==> config.mk <==
export PLATFORM = ihp-sg13g2
export DESIGN_NAME = sc_datamem_mmio
export DESIGN_NICKNAME = d
export VERILOG_FILES = /design/src/rtl/sc_datamem_mmio.sv
export SDC_FILE = /design/constraint.sdc
export NUM_CORES = 1
export LEC_CHECK = 0
export ABC_CLOCK_PERIOD_IN_PS = 3150
export BUFFER_PORTS_ARGS = -buffer_cell sg13g2_buf_2
export CAP_MARGIN = 10
export CORE_MARGIN = 25
export CORE_UTILIZATION = 25
export CTS_BUF_LIST = sg13g2_buf_4 sg13g2_buf_8
export DETAILED_ROUTE_END_ITERATION = 12
export HOLD_SLACK_MARGIN = 0.1
export PLACE_DENSITY_LB_ADDON = 0.08
export SLEW_MARGIN = 20
export SYNTH_ARGS = -nofsm -noshare
export SYNTH_HDL_FRONTEND = slang
export SYNTH_SLANG_ARGS = --single-unit
export TNS_END_PERCENT = 20
==> constraint.sdc <==
create_clock -name clock -period 3.15 [get_ports clock]
set_clock_uncertainty 0.2 [all_clocks]
set_input_delay 0.63 -clock clock [delete_from_list [all_inputs] [get_ports clock]]
set_output_delay 0.63 -clock clock [all_outputs]
set_load 0.01 [all_outputs]
==> src/rtl/sc_datamem_mmio.sv <==
// Data memory with byte-enable RAM and an MMIO window for the single-cycle CPU:
// hex/LED outputs, switch/key inputs, key edge capture, compare timer and irq.
module sc_datamem_mmio #(
    parameter int          ADDR_W  = 5,
    parameter int          NUM_HEX = 6,
    parameter int          LED_W   = 10,
    parameter int          SW_W    = 10,
    parameter int          KEY_W   = 3,
    parameter logic [23:0] IO_BASE = 24'hffffff
) (
    input  logic                 clock,
    input  logic                 reset,
    input  logic [31:0]          addr,
    input  logic [31:0]          datain,
    input  logic                 we,
    input  logic [3:0]           be,
    output logic [31:0]          dataout,
    input  logic [SW_W-1:0]      sw,
    input  logic [KEY_W-1:0]     key,
    output logic [7*NUM_HEX-1:0] hex,
    output logic [LED_W-1:0]     led,
    output logic                 irq
);

    localparam int DEPTH = 2 ** ADDR_W;

    logic [31:0]                 mem [DEPTH];
    logic [ADDR_W-1:0]           idx;
    logic [7:0]                  off;
    logic                        io_sel, io_wr, ram_wr;

    logic [NUM_HEX-1:0][6:0]     hex_r;
    logic [LED_W-1:0]            led_r;
    logic [KEY_W-1:0]            ks1, ks2, ks3, key_edge, ke_clr, ke_set;
    logic [31:0]                 count, compare;
    logic [3:0]                  ctrl;
    logic                        status, match, st_clr;
    logic                        unused_ok;

    assign idx    = addr[ADDR_W+1:2];
    assign off    = addr[7:0];
    assign io_sel = (addr[31:8] == IO_BASE);
    assign io_wr  = we & io_sel;
    assign ram_wr = we & ~io_sel;
    assign unused_ok = ^addr[1:0];

    // RAM is intentionally left out of reset so data survives a CPU reset
    always_ff @(posedge clock) begin
        if (ram_wr) begin
            for (int b = 0; b < 4; b++)
                if (be[b]) mem[idx][8*b +: 8] <= datain[8*b +: 8];
        end
    end

    for (genvar i = 0; i < NUM_HEX; i++) begin : g_hex
        always_ff @(posedge clock) begin
            if (reset)                          hex_r[i] <= '1;
            else if (io_wr && off == 8'(16*i))  hex_r[i] <= datain[6:0];
        end
    end

    assign hex = hex_r;
    assign led = led_r;

    always_ff @(posedge clock) begin
        if (reset)                       led_r <= '0;
        else if (io_wr && off == 8'h60)  led_r <= datain[LED_W-1:0];
    end

    // Key synchroniser and previous-sample flops idle high so reset never fakes an edge
    assign ke_set = ks3 & ~ks2;
    assign ke_clr = (io_wr && off == 8'h90) ? datain[KEY_W-1:0] : '0;

    always_ff @(posedge clock) begin
        if (reset) begin
            ks1      <= '1;
            ks2      <= '1;
            ks3      <= '1;
            key_edge <= '0;
        end else begin
            ks1      <= key;
            ks2      <= ks1;
            ks3      <= ks2;
            key_edge <= (key_edge & ~ke_clr) | ke_set;
        end
    end

    assign match  = ctrl[0] && (count == compare);
    assign st_clr = io_wr && off == 8'hD0 && datain[0];

    // CPU write to COUNT beats both the increment and the auto-reload
    always_ff @(posedge clock) begin
        if (reset) begin
            count   <= '0;
            compare <= '1;
            ctrl    <= '0;
            status  <= 1'b0;
        end else begin
            if (io_wr && off == 8'hA0)  count <= datain;
            else if (match && ctrl[2])  count <= '0;
            else if (ctrl[0])           count <= count + 32'd1;
            if (io_wr && off == 8'hB0)  compare <= datain;
            if (io_wr && off == 8'hC0)  ctrl <= datain[3:0];
            status <= (status & ~st_clr) | match;
        end
    end

    assign irq = (ctrl[1] & status) | (ctrl[3] & |key_edge);

    always_comb begin
        dataout = '0;
        if (!io_sel) begin
            dataout = mem[idx];
        end else begin
            for (int i = 0; i < NUM_HEX; i++)
                if (off == 8'(16*i)) dataout = 32'(hex_r[i]);
            case (off)
                8'h60:   dataout = 32'(led_r);
                8'h70:   dataout = 32'(ks2);
                8'h80:   dataout = 32'(sw);
                8'h90:   dataout = 32'(key_edge);
                8'hA0:   dataout = count;
                8'hB0:   dataout = compare;
                8'hC0:   dataout = 32'(ctrl);
                8'hD0:   dataout = 32'(status);
                default: ;
            endcase
        end
    end

endmodule

* Yosys cells after proc, flatten, opt, wreduce, memory -nomap -nowiden *
Memory sizes are Yosys's and may differ from the RTL's.
Index checks and enable logic that the tools add are counted.

storage, ports and cells
  register bits = 133
  memory bits (writable) = 1,024
  input port bits = 84
  output and inout bits = 85
  word-level logic and storage cells = 88
  memories kept = 1

operators by class
  add/sub/neg operators = 1
  equality and inequality tests = 15
  muxes and demuxes = 24
  bitwise gates (word level) = 14
  reductions and logical operators = 18

memory list
  name  depth  width  read ports  clocked after memory_dff  write ports  RTL line  source
  mem   32     32     1           0                         1            27        logic [31:0] mem [DEPTH];

operators with widths
  operator                                             count
  2-to-1 mux 32 bit                                    9
  one-hot mux 32 bit (8 select lines)                  1
  equality test 8 bit, second input constant           6
  adder 32 x 1 -> 32 bit, second input constant        1
  equality test 32 bit                                 1
  equality test 8 x 7 -> 1 bit, second input constant  4
  equality test 24 bit, second input constant          1
  equality test 8 x 6 -> 1 bit, second input constant  2
  logical AND 1 bit                                    15
  2-to-1 mux 1 bit                                     12
  equality test 8 x 5 -> 1 bit, second input constant  1
  logical NOT 8 bit                                    1
  2-to-1 mux 7 bit                                     1
  AND 3 bit                                            2
  NOT 3 bit                                            2
  AND 1 bit                                            5
  2-to-1 mux 3 bit                                     1
  bitwise OR 3 bit                                     1
  nonzero test 3 bit                                   1
  OR reduction 3 bit                                   1
  NOT 1 bit                                            2
  bitwise OR 1 bit                                     2

* Longest topological paths before layout *
Gate-level depths: netlist of the first run.

  depth in word-level cells = 9
  mapped depth = 11
  depth with buffers taken out = 6

* Least setup slack after synthesis of the first run *
OpenSTA, ideal clock, no wires.

  path type = input-to-output
  start = in addr[2]
  end = out dataout[12]
  data arrival time = 1.829 ns
  required time = 2.320 ns
  slack = 0.491 ns
  cell stages on the path = 8
  path buffers = 4
  cell sequence = buf_8 -> buf_4 -> buf_2 -> buf_2 -> mux4_1 -> mux2_1 -> a221oi_1 -> a22oi_1

on the way
  word-level cells in the longest chain between the ends = 7
  elaborated cells between the ends (all ways) = 19
  those cells by class = 12 x eq/ne; 6 x mux; 1 x memory

ends and longest elaborated chain
  item                                 RTL line  source
  start, declared                      13        input logic [31:0] addr,
  equality test 8 x 6 -> 1 bit         116       if (off == 8'(16*i)) dataout = 32'(hex_r[i]);
  2-to-1 mux 32 bit (4 in a row)       116
  one-hot mux 32 bit (8 select lines)  117       case (off)
  2-to-1 mux 32 bit (*)                112       if (!io_sel) begin
  end, declared                        17        output logic [31:0] dataout,

Mark *: on every way between the ends. The rest lies on a longest branch, timed or not.

* Worst setup path after layout of the first run *
  start = in addr[4]
  end = out dataout[29]

Same word-level chain as after synthesis.

==> run summary, run 1 <==
Pleak -> 18,500 nW
largest net degree at the start of global routing -> 17
First DRT Iteration DRCs -> 1,631
H-tree depth -> 5
Clk Latency, worst-skew pair -> 0.52 ns
WP data arrival -> 2.25 ns
die area -> 0.476 mm^2
period utilization -> 97.9%
Global Route Usage Sum -> 7.54%
Yosys top cell by area -> dfrbpq_1
Fin Hold WS -> 0.115 ns
vias in the first global route -> 39,707
startpoint types -> input port
IO Port Bufs -> 168
DRT antenna net count -> 0
Cell Area, Placed -> 0.115 mm^2
combinational share of power -> 9.6%
post-synthesis register bit count -> 1,157
Synth Area per Inst -> 24.8 um^2
routability-driven placement congestion ratio -> 0.521
Pwr Total -> 0.0352 W
Reg clk slew, reported paths -> 0.03 ns
post-synthesis sequential area ratio -> 55.3%
pins over their fanout limit -> 1
initial antenna violation count -> 5
final hold violation count -> 0
pre-CTS WS -> -0.423 ns
utilization after layout -> 29.9%
Initial Util -> 25.2%
Max clock buf depth -> 4
clock sinks -> 1,157
Filler cells -> 26,189
Synth top area share -> 55.3%
Core ar. -> 0.406 mm^2
nets -> 5,975
fmax -> 324 MHz
Final Critical Period -> 3.08 ns
worst hold path type -> reg2reg
sw frac -> 17.9%
Crit path required time -> 2.32 ns
post-DR vias/cell -> 6.09
# setup viols final -> 0
Layout area overhead -> 18.5%
Tapcells -> 0
Reg power frac -> 64.2%
Slew headroom -> 74.9%
status -> finished with violations
Syn Inst Count -> 4,124
prevailing post-synth register cell -> dfrbpq_1
Final Routed Wirelength -> 283,000 um
RSZ-0062 raised after global routing -> yes
VDD IR max -> 7.63 mV
synthesized area -> 0.102 mm^2
Max Slew Vio Count -> 0
Tightest Pin Transition -> 0.629 ns
Rows -> 168
drt first pass iters -> 5
Die Height -> 690 um
wire per inst -> 47.9 um
CTS Buf Count -> 196
Boundary Pins -> 169
Die W -> 690 um
Net Switching -> 0.00629 W
PD cells -> 290 mW/mm^2
synth unique cells -> 38
final worst slack -> 0.0655 ns
# DRC -> 0
clock power share -> 26.2%
top post-synthesis cells by area -> dfrbpq_1 55%, mux2_1 19%, mux4_1 11%, buf_2 1.9%, buf_1 1.5%
CP Capture Type -> output pin
clk root buf -> buf_8
TritonCTS clock tree -> done
share of layout cells above drive strength 1 -> 13.6%
violated checks -> fanout limit
Internal -> 0.0289 W
DP HPWL -> 218,000 um
post-route design area -> 0.121 mm^2
DR vias -> 36,025
Worst Path Max Fanout -> 8
gr ovfl total -> 0
first-pass GRT wire length -> 385,000 um
critical path class -> in2out
Syn. warnings -> 1
max-capacitance violation count -> 0
-- cells by family after synthesis --
kind of cell    synth area share, %
simple gates                   6.05
mux                            29.7
buf+inv                        5.13
compound gates                 3.19
other cells                 0.00708
xor+xnor                      0.567
flops                          55.3
-- synthesized netlist by cell type (11+ instances only) --
| cell type | number |
|---|---|
| dfrbpq_1 | 1157 |
| mux2_1 | 1062 |
| mux4_1 | 294 |
| buf_1 | 215 |
| buf_2 | 213 |
| nand2_1 | 198 |
| nor2_1 | 138 |
| o21ai_1 | 96 |
| a21oi_1 | 85 |
| nor2b_1 | 84 |
| a22oi_1 | 82 |
| buf_4 | 79 |
| nand3_1 | 65 |
| nand4_1 | 61 |
| a221oi_1 | 41 |
| and2_1 | 39 |
| inv_1 | 27 |
| xor2_1 | 25 |
| or2_1 | 19 |
| nand3b_1 | 15 |
| nor4_1 | 15 |
| xnor2_1 | 15 |
| nor3_1 | 14 |
| and4_1 | 13 |
| buf_8 | 13 |
| a21o_1 | 11 |
| nand2b_1 | 11 |
-- cell type report --
| cell class | instances | area, um^2 | share of cell area (%) |
|---|---|---|---|
| Antenna cell | 1 | 5.44 | 0.00448 |
| Clock buffer | 211 | 4980 | 4.10 |
| Clock inverter | 12 | 67.1 | 0.0553 |
| Inverter | 30 | 169 | 0.139 |
| Multi-Input combinational cell | 2413 | 40700 | 33.5 |
| Sequential cell | 1157 | 56700 | 46.7 |
| Tie cell | 1157 | 8400 | 6.92 |
| Timing Repair Buffer | 936 | 10500 | 8.62 |
-- per-layer routing --
layer / wire length (um) / vias up / part of all wire (%) / GRT usage [%]
Metal5: 96 / - / 0.034 / 0
Metal4: 3270 / 10 / 1.2 / 0.0918
Metal3: 145000 / 353 / 51 / 14.1
Metal2: 134000 / 17051 / 47 / 16.1
Metal1: - / 18611 / - / -
-- worst max-delay path, cell delays in order --
cell and delay [ns]:
buf_2 0.11, buf_2 0.14, nand3b_1 0.23, nor3_2 0.18, buf_8 0.12, a22oi_1 0.15
buf_4 0.14, a22oi_1 0.27, buf_4 0.20, buf_8 0.08
-- path summary, 6_finish.rpt --
path                                  start           to  slack (ns)  cells past startpoint
worst max register to register     count[3]    count[29]        0.89                      7
worst min register to register  mem[11][30]  mem[11][30]        0.12                      1
worst min-delay path            mem[11][30]  mem[11][30]        0.12                      1
worst max-delay path                addr[4]  dataout[29]        0.07                     10
-- repair_timing --
action	4_1_cts	5_1_grt
endpoints found under the hold margin	50	1
setup buffers	12	1
hold buffers	19	1
endpoints found under the setup margin	29	26
pin swaps	10	10
gates resized for setup	43	24
-- registers in the layout, indices dropped and copies added, names as in the netlist --
name,count
mem,1024
hex,42
compare,32
count,32
led,10
ctrl,4
key_edge,3
ks1,3
ks2,3
ks3,3
status,1
-- per-stage QoR --
stage | TNS, ns | cells
2_1_floorplan | 0 | 5280
3_3_place_gp | -6.85 | 5662
3_5_place_dp | -6.56 | 5662
4_1_cts | -0.133 | 5914
5_1_grt | -0.503 | 5916
6_report | 0 | 5917
-- power groups by stage --
stage / clock network [W] / logic (W) / registers (W)
after floorplan: 0 / 0.00222 / 0.0226
after global placement: 0 / 0.00337 / 0.0228
after detailed placement: 0 / 0.00337 / 0.0228
after CTS: 0.00940 / 0.00344 / 0.0226
after global routing: 0.00998 / 0.00372 / 0.0227
final: 0.00922 / 0.00338 / 0.0226
-- cells in the final DEF (no fill, tap or decap), types with 2 or more instances in the layout --
| cell type | Yosys | layout |
|---|---|---|
| a21o_1 | 11 | 11 |
| a21oi_1 | 85 | 67 |
| a21oi_2 | 0 | 18 |
| a221oi_1 | 41 | 41 |
| a22oi_1 | 82 | 82 |
| and2_1 | 39 | 38 |
| and3_1 | 5 | 5 |
| and3_2 | 6 | 6 |
| and4_1 | 13 | 13 |
| buf_1 | 215 | 372 |
| buf_16 | 3 | 24 |
| buf_2 | 213 | 364 |
| buf_4 | 79 | 70 |
| buf_8 | 13 | 297 |
| dfrbpq_1 | 1157 | 1157 |
| dlygate4sd3_1 | 0 | 20 |
| inv_1 | 27 | 38 |
| inv_2 | 3 | 4 |
| mux2_1 | 1062 | 1061 |
| mux4_1 | 294 | 294 |
| nand2_1 | 198 | 197 |
| nand2_2 | 1 | 2 |
| nand2b_1 | 11 | 11 |
| nand3_1 | 65 | 65 |
| nand3b_1 | 15 | 15 |
| nand4_1 | 61 | 61 |
| nor2_1 | 138 | 138 |
| nor2b_1 | 84 | 82 |
| nor2b_2 | 0 | 2 |
| nor3_1 | 14 | 11 |
| nor3_2 | 3 | 6 |
| nor4_1 | 15 | 14 |
| nor4_2 | 6 | 7 |
| o21ai_1 | 96 | 96 |
| or2_1 | 19 | 19 |
| or3_1 | 5 | 5 |
| or4_1 | 3 | 3 |
| tiehi | 1 | 1157 |
| xnor2_1 | 15 | 15 |
| xor2_1 | 25 | 25 |
Power figures use the tool's default switching activity.
==> inputs of run 2 (changes only) <==
BUFFER_PORTS_ARGS = unset   (was -buffer_cell sg13g2_buf_2)
CELL_PAD_IN_SITES_DETAIL_PLACEMENT = 1   (was unset)
CELL_PAD_IN_SITES_GLOBAL_PLACEMENT = 1   (was unset)
DONT_BUFFER_PORTS = 1   (was unset)
==> run summary, run 2 (synthesis results as in run 1) <==
status -> finished with violations
violated checks -> fanout limit, setup timing
IO Port Bufs -> 0
Tapcells -> 0
Max clock buf depth -> 4
WP data arrival -> 2.35 ns
largest net degree at the start of global routing -> 71
# setup viols final -> 1
post-DR vias/cell -> 6.18
fmax -> 314 MHz
Worst Path Max Fanout -> 70
clock sinks -> 1,157
Initial Util -> 25.2%
Layout area overhead -> 20.1%
VDD IR max -> 6.45 mV
First DRT Iteration DRCs -> 1,676
CP Capture Type -> output pin
WP buf/inv -> 9
post-route design area -> 0.123 mm^2
RSZ-0062 raised after global routing -> yes
wire per inst -> 53.4 um
pre-CTS WS -> -1.37 ns
worst hold path type -> in2reg
TritonCTS clock tree -> done
most frequent cells in the layout -> 1,157 x dfrbpq_1, 1,157 x tiehi, 1,061 x mux2_1, 414 x buf_8, 324 x buf_1
Pleak -> 18,100 nW
Max Slew Vio Count -> 0
gr ovfl total -> 0
pins over their fanout limit -> 12
Final Critical Period -> 3.18 ns
startpoint types -> input port
Tightest Pin Transition -> 0.564 ns
drt first pass iters -> 5
routability-driven placement congestion ratio -> 0.533
Final Routed Wirelength -> 312,000 um
setup TNS -> -0.0304 ns
Global Route Usage Sum -> 7.99%
Pwr Total -> 0.0351 W
max-capacitance violation count -> 0
Reg clk slew, reported paths -> 0.04 ns
CP max stage delay -> 0.22 ns
Crit path required time -> 2.32 ns
PD cells -> 285 mW/mm^2
critical path class -> in2out
Die Height -> 690 um
crit path cell chain -> buf_16 -> buf_16 -> buf_16 -> buf_16 -> buf_1 -> buf_8 -> mux4_1 -> mux2_1 -> a22oi_1 -> buf_8 -> nand2_2 -> a221oi_1 -> buf_2 -> nor2b_2 -> buf_8
Filler cells -> 27,296
final hold violation count -> 0
CTS Buf Count -> 195
share of layout cells above drive strength 1 -> 11.8%
Most flops, register -> mem
first-pass GRT wire length -> 404,000 um
Slew headroom -> 77.5%
period utilization -> 101%
Clk Latency, worst-skew pair -> 0.53 ns
Die W -> 690 um
Boundary Pins -> 169
die area -> 0.476 mm^2
Worst path slowest cell -> mux4_1
clk root buf -> buf_8
crit-path most repeated cell -> buf_16
Cell Area, Placed -> 0.114 mm^2
vias in the first global route -> 39,436
CP delay by family, top -> buffers and inverters
Rows -> 168
# DRC -> 0
DRT antenna net count -> 0
H-tree depth -> 5
DP HPWL -> 206,000 um
final worst slack -> -0.0304 ns
max reg flops -> 1,024
nets -> 5,844
initial antenna violation count -> 27
Core ar. -> 0.406 mm^2
DR vias -> 36,169
[run 2: worst reg2reg max path: cells and delay by family (launching register included)]
family                 cells  stage delay, ns
buffers and inverters      2            0.43
flip-flops                 1            0.31
AO/OA/AOI/OAI              2            0.39
AND/OR/NAND/NOR            3            0.82
[run 2: worst paths after layout]
kind	cells after the start	slack, ns	from	endpoint
max	15	-0.03	addr[2]	dataout[8]
min	1	0.09	datain[23]	mem[13][23]
max reg2reg	7	0.88	count[17]	count[22]
min reg2reg	1	0.09	ks1[0]	ks2[0]
[run 2: layout make-up]
cell class	count	area [um^2]	share of cell area, %
Sequential cell	1157	56700	46.1
Multi-Input combinational cell	2413	40700	33.1
Timing Repair Buffer	806	11700	9.51
Tie cell	1157	8400	6.83
Clock buffer	209	4930	4.01
Antenna cell	69	376	0.305
Inverter	30	172	0.140
Clock inverter	8	49.0	0.0398
[run 2: per-layer routing]
| layer | track usage [%] | vias to the layer above | wire length (um) |
|---|---|---|---|
| Metal1 | - | 18439 | - |
| Metal2 | 17.7 | 17335 | 153000 |
| Metal3 | 14.5 | 339 | 156000 |
| Metal4 | 0.0833 | 56 | 3240 |
| Metal5 | 0 | - | 401 |
[run 2: through the flow]
step	utilization, %	instances	hold WS (ns)
floorplan	-	5280	0.0665
global route	30.2	5802	0.101
CTS	29.8	5605	0.101
detailed placement	28.0	5334	0.0763
finish	30.3	5849	0.0911
global placement	28.0	5334	0.0809
[run 2: power by group]
part / internal, W / switching [W]
sequential: 0.0220 / 0.000603
combinational: 0.00196 / 0.00133
clock: 0.00491 / 0.00427
[run 2: timing repair]
action                                 4_1_cts  5_1_grt
endpoints found under the hold margin      771       67
resized for setup                          205       21
pin swaps                                   12        7
setup buffers                                9        9
setup endpoints to repair                   32       32
hold buffers                                50       24
